### src/rtl/key_entry_buffer_if.sv
// key_entry_buffer_if: keypad handshake, entry display and FIFO drain signals
interface key_entry_buffer_if #(parameter int WIDTH = 32, parameter int DEPTH = 4);
  logic Key_ready;
  logic [4:0] Key_out;
  logic readn;
  logic [WIDTH-1:0] entry;
  logic [$clog2(WIDTH/4):0] digit_cnt;
  logic [WIDTH-1:0] fifo_dout;
  logic fifo_valid;
  logic fifo_ready;
  logic [$clog2(DEPTH):0] fifo_count;
  logic overflow;
  logic ovf_clr;
  modport master(output Key_ready, Key_out, fifo_ready, ovf_clr,
                 input readn, entry, digit_cnt, fifo_dout, fifo_valid, fifo_count, overflow);
  modport slave(input Key_ready, Key_out, fifo_ready, ovf_clr,
                output readn, entry, digit_cnt, fifo_dout, fifo_valid, fifo_count, overflow);
endinterface

### src/rtl/key_entry_buffer.sv
// key_entry_buffer: builds a hex number from keypad codes and queues it on enter
module key_entry_buffer #(
  parameter int WIDTH = 32,
  parameter int DEPTH = 4,
  parameter logic [4:0] KEY_BS = 5'd16,
  parameter logic [4:0] KEY_CLR = 5'd17,
  parameter logic [4:0] KEY_ENT = 5'd18
) (
  input logic clk,
  input logic rst,
  key_entry_buffer_if.slave bus
);
  localparam int CW = $clog2(WIDTH/4) + 1;
  localparam int PW = $clog2(DEPTH);
  localparam logic [CW-1:0] MAXD = CW'(WIDTH/4);
  localparam logic [PW:0] FULL = (PW+1)'(DEPTH);
  localparam logic [1:0] IDLE = 2'd0, ACK = 2'd1, WAIT = 2'd2;
  logic [1:0] state;
  logic [4:0] key_r;
  logic readn;
  logic [WIDTH-1:0] entry;
  logic [CW-1:0] cnt;
  logic [WIDTH-1:0] mem [DEPTH];
  logic [PW-1:0] wr_ptr, rd_ptr;
  logic [PW:0] count;
  logic ovf;
  logic act, take, pop, push_ok, do_ent, push;
  assign take = state == IDLE && bus.Key_ready;
  assign act = state == ACK;
  assign pop = count != 0 && bus.fifo_ready;
  assign push_ok = count != FULL || pop;
  assign do_ent = act && key_r == KEY_ENT && cnt != 0;
  assign push = do_ent && push_ok;
  always_ff @(posedge clk or posedge rst) begin
    if (rst) begin
      state <= IDLE;
      readn <= 1'b1;
      key_r <= '0;
    end else begin
      state <= take ? ACK : act ? WAIT : (state == WAIT && bus.Key_ready) ? WAIT : IDLE;
      readn <= !take;
      if (take) key_r <= bus.Key_out;
    end
  end
  // digits enter at the low nibble; a full entry drops its most significant digit
  always_ff @(posedge clk or posedge rst) begin
    if (rst) begin
      entry <= '0;
      cnt <= '0;
    end else if (act) begin
      if (!key_r[4]) begin
        entry <= {entry[WIDTH-5:0], key_r[3:0]};
        cnt <= cnt == MAXD ? cnt : cnt + 1'b1;
      end else if (key_r == KEY_BS && cnt != 0) begin
        entry <= entry >> 4;
        cnt <= cnt - 1'b1;
      end else if (key_r == KEY_CLR || push) begin
        entry <= '0;
        cnt <= '0;
      end
    end
  end
  always_ff @(posedge clk) begin
    if (push) mem[wr_ptr] <= entry;
  end
  always_ff @(posedge clk or posedge rst) begin
    if (rst) begin
      wr_ptr <= '0;
      rd_ptr <= '0;
      count <= '0;
      ovf <= 1'b0;
    end else begin
      if (push) wr_ptr <= wr_ptr + 1'b1;
      if (pop) rd_ptr <= rd_ptr + 1'b1;
      count <= (push && !pop) ? count + 1'b1 : (pop && !push) ? count - 1'b1 : count;
      ovf <= bus.ovf_clr ? 1'b0 : (do_ent && !push_ok) ? 1'b1 : ovf;
    end
  end
  assign bus.readn = readn;
  assign bus.entry = entry;
  assign bus.digit_cnt = cnt;
  assign bus.fifo_dout = mem[rd_ptr];
  assign bus.fifo_valid = count != 0;
  assign bus.fifo_count = count;
  assign bus.overflow = ovf;
endmodule

### src/flat_wrapper.sv
// flat-port wrapper written by rule: the top's interface ports become plain ports
module key_entry_buffer_flat 
#(
  parameter int WIDTH = 32,
  parameter int DEPTH = 4,
  parameter logic [4:0] KEY_BS = 5'd16,
  parameter logic [4:0] KEY_CLR = 5'd17,
  parameter logic [4:0] KEY_ENT = 5'd18
)
  (clk, rst, bus_Key_ready, bus_Key_out, bus_fifo_ready, bus_ovf_clr, bus_readn, bus_entry, bus_digit_cnt, bus_fifo_dout, bus_fifo_valid, bus_fifo_count, bus_overflow);
  key_entry_buffer_if #(.WIDTH(WIDTH), .DEPTH(DEPTH)) bus_i ();
  input logic clk;
  input logic rst;
  input wire logic [$bits(bus_i.Key_ready)-1:0] bus_Key_ready;
  input wire logic [$bits(bus_i.Key_out)-1:0] bus_Key_out;
  input wire logic [$bits(bus_i.fifo_ready)-1:0] bus_fifo_ready;
  input wire logic [$bits(bus_i.ovf_clr)-1:0] bus_ovf_clr;
  output wire logic [$bits(bus_i.readn)-1:0] bus_readn;
  output wire logic [$bits(bus_i.entry)-1:0] bus_entry;
  output wire logic [$bits(bus_i.digit_cnt)-1:0] bus_digit_cnt;
  output wire logic [$bits(bus_i.fifo_dout)-1:0] bus_fifo_dout;
  output wire logic [$bits(bus_i.fifo_valid)-1:0] bus_fifo_valid;
  output wire logic [$bits(bus_i.fifo_count)-1:0] bus_fifo_count;
  output wire logic [$bits(bus_i.overflow)-1:0] bus_overflow;
  assign bus_i.Key_ready = bus_Key_ready;
  assign bus_i.Key_out = bus_Key_out;
  assign bus_i.fifo_ready = bus_fifo_ready;
  assign bus_i.ovf_clr = bus_ovf_clr;
  assign bus_readn = bus_i.readn;
  assign bus_entry = bus_i.entry;
  assign bus_digit_cnt = bus_i.digit_cnt;
  assign bus_fifo_dout = bus_i.fifo_dout;
  assign bus_fifo_valid = bus_i.fifo_valid;
  assign bus_fifo_count = bus_i.fifo_count;
  assign bus_overflow = bus_i.overflow;
  key_entry_buffer #(.WIDTH(WIDTH), .DEPTH(DEPTH), .KEY_BS(KEY_BS), .KEY_CLR(KEY_CLR), .KEY_ENT(KEY_ENT)) u_core (.clk(clk), .rst(rst), .bus(bus_i));
endmodule
### config.mk
export PLATFORM = asap7
export DESIGN_NAME = key_entry_buffer_flat
export DESIGN_NICKNAME = d
export VERILOG_FILES = /design/src/rtl/key_entry_buffer_if.sv /design/src/rtl/key_entry_buffer.sv /design/src/flat_wrapper.sv
export SDC_FILE = /design/constraint.sdc
export NUM_CORES = 1
export LEC_CHECK = 0
export BUFFER_PORTS_ARGS = -buffer_cell BUFx2_ASAP7_75t_R
export CAP_MARGIN = 25
export CORE_MARGIN = 1
export CORE_UTILIZATION = 54
export CORNER = TC
export DETAILED_ROUTE_END_ITERATION = 8
export PLACE_DENSITY = 0.78
export SLEW_MARGIN = 10
export SYNTH_ARGS = -nofsm -noshare
export SYNTH_HDL_FRONTEND = slang
export SYNTH_SLANG_ARGS = --single-unit
### constraint.sdc
# times in ps, capacitances in fF
create_clock -name clk -period 290 [get_ports clk]
set_input_delay 43.5 -clock clk [delete_from_list [all_inputs] [get_ports clk]]
set_output_delay 43.5 -clock clk [all_outputs]
set_load 5 [all_outputs]
==> qor.yml, run 1 <==
outcome:
  status: "finished with violations"
  violations: "setup timing"
route:
  m2Wirelength_mm: 1.02
  drtIter0Drc: 271
  top_layer: "M5"
  ant_nets: 0
  post-route-drc-count: 0
  viasPerCell: 7.32
  wl_m3_mm: 1.39
  drt-pass1-iter-count: 4
  drt_wl_total_mm: 2.77
  drt-wirelength-per-cell_um: 2.17
  routed-wl-m4_um: 317
  num_vias: 9365
worst_setup_path:
  worst-path-max-fanout: 8
  critPathKind: "reg2out"
  r2r_cells: 8
  regToRegStartpoint: "u_core.bus.digit_cnt[3]$_DFFE_PP0P_"
  critPathCaptureType: "output port"
  worstSetupStartpointType: "register"
  critPathLaunch: "u_core.rd_ptr[1]$_DFFE_PP0P_"
  worst-r2r-setup-slack_ps: 3
  cp.required_ps: 247
  critical_path_arrival_ps: 310
  timing.rr.end: "u_core.bus.fifo_count[2]$_DFFE_PP0P_"
sta:
  hold_viol_final: 0
  finalCritPeriodShare: 1.22
  setup_tns_ps: -1857
  worstMarginPinSlew_ps: 166
  maxSlewViolCount: 0
  worst_slack_ps: -63.9
  relSlewSlack: 0.480
  whs_ps: 5.85
  skew_ps: 6.78
  period_needed_ps: 354
  rsz0062_at_grt: "true"
  setup_viol: 32
  fmax_ghz: 2.83
cells_and_area:
  drive_above_1_share: 0.393
  fillers: 1124
  utilization: 0.653
  fin_nets: 1164
  syn_to_final_growth_pct: 18.8
  diodes: 0
  finalNonFillerCells: 1280
cts:
  clk_pin_slew_ps: 18
  htreeDepth: 4
  cts-root-buf: "BUFx4"
  cts_sinks: 180
  cts_max_path_buffers: 2
  cts_tree: "built"
  numCtsBuffers: 17
  clock_latency_ps: 87
floorplan:
  core_area_um2: 239
  io_pins: 84
  die_h_um: 17.6
  dieArea_um2: 310
  fp-row-count: 57
  die_x_um: 17.6
  start_util: 0.550
pwr:
  ir_drop_mv: 11.8
  finalPower_uw: 4060
  comb_power_share: 0.502
  switchingPower_uw: 1650
  leakage_uw: 0.149
  power.density_nw_per_um2: 26000
  internal_power_uw: 2410
  pwr-share-seq: 0.325
  p_clk_frac: 0.173
  switching_share: 0.406
synthesis:
  netlist_instances: 994
  synth_seq_cells: 180
  avgSynthCellArea_um2: 0.132
  yosysSeqAreaShare: 0.434
  syn_area_um2: 132
  synth.distinct_cells: 40
  synth_warnings: 1
flow_run:
  cap_violations: 0
global_route:
  grt_util_all_layers: 0.103
  grt_pass1_wl_mm: 4.11
  overflow: 0
  grt_start_max_net_pins: 66
  grt_pass1_vias: 8255
worst_hold_path:
  holdPathEnd: "u_core.bus.fifo_count[1]$_DFFE_PP0P_"
  hp-class: "in2reg"
  hold_depth: 4
  holdCritStartpoint: "bus_fifo_ready"
place:
  post-place-cells: 1203
  gp_congestion: 0.538
  io_buffers: 83
  hpwlAfterDp_mm: 1.73
[per-layer routing]
metal / global-route usage / vias up
M1: - / 3549
M2: 0.249 / 5113
M3: 0.204 / 639
M4: 0.0303 / 64
M5: 0.0201 / 0
M6: 0 / 0
M7: 0 / -
[worst max-delay path, stage by stage, from the launching register on]
cell and delay [ps]:
DFFASRHQNx1 60, BUFx6f 25, BUFx12f 22, BUFx12f 20, NAND2x1 9, OA211x2 36
AO21x1 26, BUFx3 26
[layout make-up]
type                            count  area (um2)  area share
Tie cell                           52        2.27      0.0146
Tap cell                          114        3.32      0.0213
Multi-Input combinational cell    598        62.3       0.399
Clock buffer                       23        5.26      0.0337
Inverter                          115        5.19      0.0332
Clock inverter                      9        1.31     0.00840
Timing Repair Buffer              189        19.5       0.125
Sequential cell                   180        57.0       0.365
[power by group through the flow]
stage               combinational (uW)  clock, uW  sequential, uW
floorplan                         1610          0            1170
global placement                  1820          0            1340
detailed placement                1840          0            1350
CTS                               1920        700            1320
global route                      2120        723            1330
finish                            2040        702            1320
[state kept, by name (all words and copies together), names as in the netlist]
signal / cells
u_core.mem: 128
u_core.wr_ptr: 2
u_core.bus.fifo_count: 3
u_core.bus.digit_cnt: 4
u_core.key_r: 5
u_core.bus.readn: 1
u_core.rd_ptr: 2
u_core.bus.entry: 32
u_core.state: 2
u_core.bus.overflow: 1
[stage by stage]
stage                     area [um2]  worst slack [ps]
final                            156             -63.9
after global routing             156             -71.6
after CTS                        151             -59.8
after detailed placement         142             0.326
after global placement           142              4.95
after floorplan                  134             -27.6
[synthesized netlist by cell type]
cell | number | area share
NAND2x1 | 106 | 0.071
AOI211x1 | 2 | 0.0027
OR5x1 | 1 | 0.00089
TIEHIx1 | 1 | 0.00033
XNOR2x2 | 5 | 0.0061
INVx4 | 1 | 0.00067
AO32x1 | 1 | 0.00089
OA211x2 | 33 | 0.029
OAI21x1 | 2 | 0.0018
INVx2 | 1 | 0.00044
AND4x1 | 33 | 0.026
OR4x1 | 2 | 0.0016
OR2x2 | 1 | 0.00067
AO21x2 | 1 | 0.00078
NAND2x2 | 1 | 0.0011
NAND3x1 | 2 | 0.0024
AO221x1 | 1 | 0.0011
BUFx6f | 3 | 0.0033
OA21x2 | 74 | 0.057
OR3x1 | 7 | 0.0047
OA33x2 | 1 | 0.0011
AND3x1 | 6 | 0.0040
DFFHQNx1 | 128 | 0.28
DFFASRHQNx1 | 52 | 0.15
INVx1 | 112 | 0.037
NOR2x1 | 35 | 0.023
FAx1 | 1 | 0.0016
OA31x2 | 1 | 0.0017
XOR2x2 | 1 | 0.0012
BUFx2 | 77 | 0.043
AOI21x1 | 95 | 0.084
AO21x1 | 76 | 0.051
AND5x1 | 9 | 0.0080
INVx3 | 1 | 0.00055
OA22x2 | 28 | 0.031
BUFx4f | 7 | 0.0062
AND2x2 | 69 | 0.046
AO31x2 | 3 | 0.0053
AO22x1 | 1 | 0.0010
BUFx3 | 13 | 0.0086
[worst max path at each step]
stage                                                       to  slack (ps)
after floorplan           u_core.bus.fifo_count[2]$_DFFE_PP0P_         -28
after global placement             u_core.mem[3][18]$_DFFE_PP_           5
after detailed placement           u_core.mem[0][28]$_DFFE_PP_         0.3
after CTS                                    bus_fifo_dout[27]         -60
after global routing                          bus_fifo_dout[9]         -72
final                                        bus_fifo_dout[15]         -64
[kinds of logic after synthesis]
| group | share of synthesized area |
|---|---|
| AO/OA/AOI/OAI | 0.269 |
| XOR/XNOR | 0.00732 |
| adder cells (fa/ha/maj) | 0.00155 |
| buffers and inverters | 0.0998 |
| flip-flops | 0.434 |
| other | 0.000333 |
| AND/OR/NAND/NOR | 0.189 |
[cells in the final DEF (no fill, tap or decap), types with 21 or more instances in the layout]
| cell | Yosys | layout |
|---|---|---|
| DFFHQNx1 | 128 | 128 |
| INVx1 | 112 | 108 |
| NAND2x1 | 106 | 100 |
| AOI21x1 | 95 | 95 |
| BUFx3 | 13 | 79 |
| AO21x1 | 76 | 75 |
| OA21x2 | 74 | 74 |
| AND2x2 | 69 | 69 |
| BUFx2 | 77 | 69 |
| DFFASRHQNx1 | 52 | 52 |
| TIEHIx1 | 1 | 52 |
| NOR2x1 | 35 | 35 |
| OA211x2 | 33 | 33 |
| AND4x1 | 33 | 32 |
| OA22x2 | 28 | 28 |
| BUFx6f | 3 | 21 |
[what timing repair did]
| action | CTS | global route |
|---|---|---|
| hold buffers | 18 | 0 |
| pin swaps | 0 | 11 |
| setup buffers | 4 | 10 |
| endpoints found under the hold margin | 8 | 0 |
| setup endpoints to repair | 37 | 111 |
| cloned | 0 | 13 |
| resized for setup | 34 | 49 |
(Power assumes the default switching activity.)
==> inputs of run 2 (changes only) <==
--- a/config.mk
+++ b/config.mk
@@ -11,6 +11,8 @@
 export CORE_UTILIZATION = 54
 export CORNER = TC
 export DETAILED_ROUTE_END_ITERATION = 8
+export GPL_TIMING_DRIVEN = 0
+export HOLD_SLACK_MARGIN = 10.0
 export PLACE_DENSITY = 0.78
 export SLEW_MARGIN = 10
 export SYNTH_ARGS = -nofsm -noshare
==> constraint.sdc (replaced) <==
# times in ps, capacitances in fF
create_clock -name clk -period 280 [get_ports clk]
set_input_delay 42 -clock clk [delete_from_list [all_inputs] [get_ports clk]]
set_output_delay 42 -clock clk [all_outputs]
set_load 5 [all_outputs]
==> qor.yml, run 2 (synthesis gave the netlist of run 1 again) <==
floorplan:
  fp-row-count: 57  # unchanged
  io_pins: 84  # unchanged
  start_util: 0.550  # unchanged
  dieArea_um2: 310  # unchanged
  die_h_um: 17.6  # unchanged
  die_x_um: 17.6  # unchanged
  core_area_um2: 239  # unchanged
global_route:
  overflow: 0  # unchanged
  grt_use_m2: 0.280  # +0.0316
  grt_pass1_vias: 8968  # +8.6%
  grt_start_max_net_pins: 20  # -70%
  grt_pass1_wl_mm: 4.64  # +13%
  grt.busiest_layer: "M2"
  gr-usage-m3: 0.249  # +0.0453
  use_m4: 0.0244  # -0.00588
  grt_util_all_layers: 0.119  # +0.0166
place:
  hpwlAfterDp_mm: 1.98  # +15%
  pre_cts_ws_ps: -54.3  # -54.6 ps
  gp_congestion: 0.560  # +4.0%
  post_dp_cell_area_um2: 144  # +1.4%
  io_buffers: 83  # unchanged
sta:
  rsz0062_at_grt: "true"
  setup_viol: 196  # +510%
  whs_ps: 14.5  # +8.66 ps
  worstMarginPinSlew_ps: 84.9  # -81.5 ps
  hold_viol_final: 0  # unchanged
  relSlewSlack: 0.735  # +0.255
  finalCritPeriodShare: 1.28
  worst_slack_ps: -77.6  # -13.7 ps
  period_needed_ps: 358
  skew_ps: 8.34  # +1.56 ps
  setup_tns_ps: -5922  # -4065 ps
  maxSlewViolCount: 0  # unchanged
  fmax_ghz: 2.80
cells_and_area:
  syn_to_final_growth_pct: 31.6
  layout_commonest_cell: "BUFx2"
  reg_top3: "u_core.mem (128), u_core.bus.entry (32), u_core.key_r (5)"
  largest_register_ffs: 128  # unchanged
  postLayoutCellArea_um2: 173  # +11%
  diodes: 0  # unchanged
  top_register: "u_core.mem"
  mostFrequentLayoutCells: "BUFx2 (135), DFFHQNx1 (128), INVx1 (106)"
  drive_above_1_share: 0.488  # +0.0954
  fin_nets: 1266  # +8.8%
  fillers: 1021  # -9.2%
pwr:
  ir_drop_mv: 11.5  # -2.6%
  power.density_nw_per_um2: 25100  # -3.6%
  leakage_uw: 0.184  # +24%
  switchingPower_uw: 1830  # +11%
  internal_power_uw: 2510  # +4.1%
  pwr-share-seq: 0.273  # -0.052
  switching_share: 0.421  # +0.0151
  comb_power_share: 0.572  # +0.070
  p_clk_frac: 0.155  # -0.018
cts:
  numCtsBuffers: 17  # unchanged
  cts_max_path_buffers: 2  # unchanged
  clock_latency_ps: 88  # about the same
  cts_tree: "built"
  cts-root-buf: "BUFx4"
  htreeDepth: 4  # unchanged
  cts_sinks: 180  # unchanged
  clk_pin_slew_ps: 19  # about the same
outcome:
  violations: "setup timing"
  status: "finished with violations"
worst_setup_path:
  crit_family: "buffers and inverters"
  critPathKind: "reg2out"
  critPathLaunch: "u_core.rd_ptr[1]$_DFFE_PP0P_"
  crit_buf_inv: 3  # -1
  cp.required_ps: 238  # -9 ps
  slowest_stage: "DFFASRHQNx1"
  worstSetupStartpointType: "register"
  path_common_cell: "AO21x1"
  path_cells: "BUFx6f, BUFx3, NOR2x1, AO21x1, AO21x1, BUFx2"
  critical_path_arrival_ps: 316  # +5 ps
  worst-path-max-fanout: 10  # +2
  critPathCaptureType: "output port"
  max_stage_delay_ps: 68  # +9 ps
  regToRegStartpoint: "u_core.bus.digit_cnt[0]$_DFFE_PP0P_"
route:
  drt_wl_total_mm: 3.21  # +16%
  drtIter0Drc: 180  # -34%
  viasPerCell: 7.29  # -0.34%
  drt-pass1-iter-count: 4  # unchanged
  drt-wirelength-per-cell_um: 2.32  # +7.3%
  wl_m3_mm: 1.64  # +19%
  routed-wl-m4_um: 373  # +18%
  m2Wirelength_mm: 1.14  # +12%
  post-route-drc-count: 0  # unchanged
  num_vias: 10077  # +7.6%
  ant_nets: 0  # unchanged
flow_run:
  cap_violations: 0  # unchanged
worst_hold_path:
  hp-class: "in2reg"
  holdCritStartpoint: "bus_Key_ready"
[run 2: changes by cell type in the layout (fill, tap and decap cells not counted), moves of 4 or more]
| cell | delta |
|---|---|
| NAND2x1 | -51 |
| BUFx6f | +37 |
| BUFx10 | +4 |
| BUFx2 | +66 |
| BUFx12f | +8 |
| INVx5 | +5 |
| NAND2x2 | +51 |
| AND2x4 | +60 |
| BUFx24 | -4 |
| BUFx3 | -4 |
| AND2x2 | -60 |
[run 2: cell type report]
class / count / area, um2 / area share
flip-flops and latches: 180 / 57.0 / 0.330
clock inverters: 8 / 0.729 / 0.00421
inverters: 115 / 5.28 / 0.0305
well taps: 114 / 3.32 / 0.0192
clock buffers: 24 / 4.87 / 0.0281
tie cells: 52 / 2.27 / 0.0131
multi-input cells: 598 / 69.3 / 0.400
plain buffers: 96 / 11.1 / 0.0644
repair buffers: 195 / 19.1 / 0.111
[run 2: what timing repair did]
action / CTS / global route
pin swaps: 15 / 18
hold endpoints to repair: 28 / 2
setup buffers: 40 / 21
hold buffers: 24 / 2
resized for setup: 152 / 173
gates cloned: 15 / 10
setup endpoints to repair: 197 / 202
[run 2: tightest hold or removal path, stage by stage]
cell	delay [ps]
BUFx2	15
BUFx2	17
AND2x2	22
AO21x1	21
[run 2: final timing paths]
check,to,depth (start not counted),slack (ps)
setup / recovery,bus_fifo_dout[7],6,-78
hold / removal,u_core.state[1]$_DFF_PP0_,4,15
setup reg to reg,u_core.mem[1][28]$_DFFE_PP_,9,-31
hold reg to reg,u_core.mem[1][14]$_DFFE_PP_,1,53
max in group asynchronous,u_core.bus.entry[21]$_DFFE_PP0P_,8,172
min in group asynchronous,u_core.bus.readn$_DFF_PP1_,6,17
[run 2: through the flow]
step                      cells   util  power, uW
after floorplan            1045      -       2880
after global placement     1242  0.600       3310
after detailed placement   1244  0.602       3320
after CTS                  1353  0.680       4150
after global routing       1382  0.723       4450
final                      1382  0.723       4340
[run 2: power by group through the flow]
stage	registers, uW	logic [uW]	clock network (uW)
after floorplan	1210	1670	0
after global placement	1230	2080	0
after detailed placement	1230	2090	0
after CTS	1190	2280	670
after global routing	1190	2560	692
final	1190	2480	672
[run 2: routing by layer]
| layer | up-vias | part of all wire |
|---|---|---|
| M7 | - | 0 |
| M6 | 0 | 0 |
| M5 | 0 | 0.017 |
| M4 | 63 | 0.12 |
| M3 | 756 | 0.51 |
| M2 | 5505 | 0.36 |
| M1 | 3753 | - |
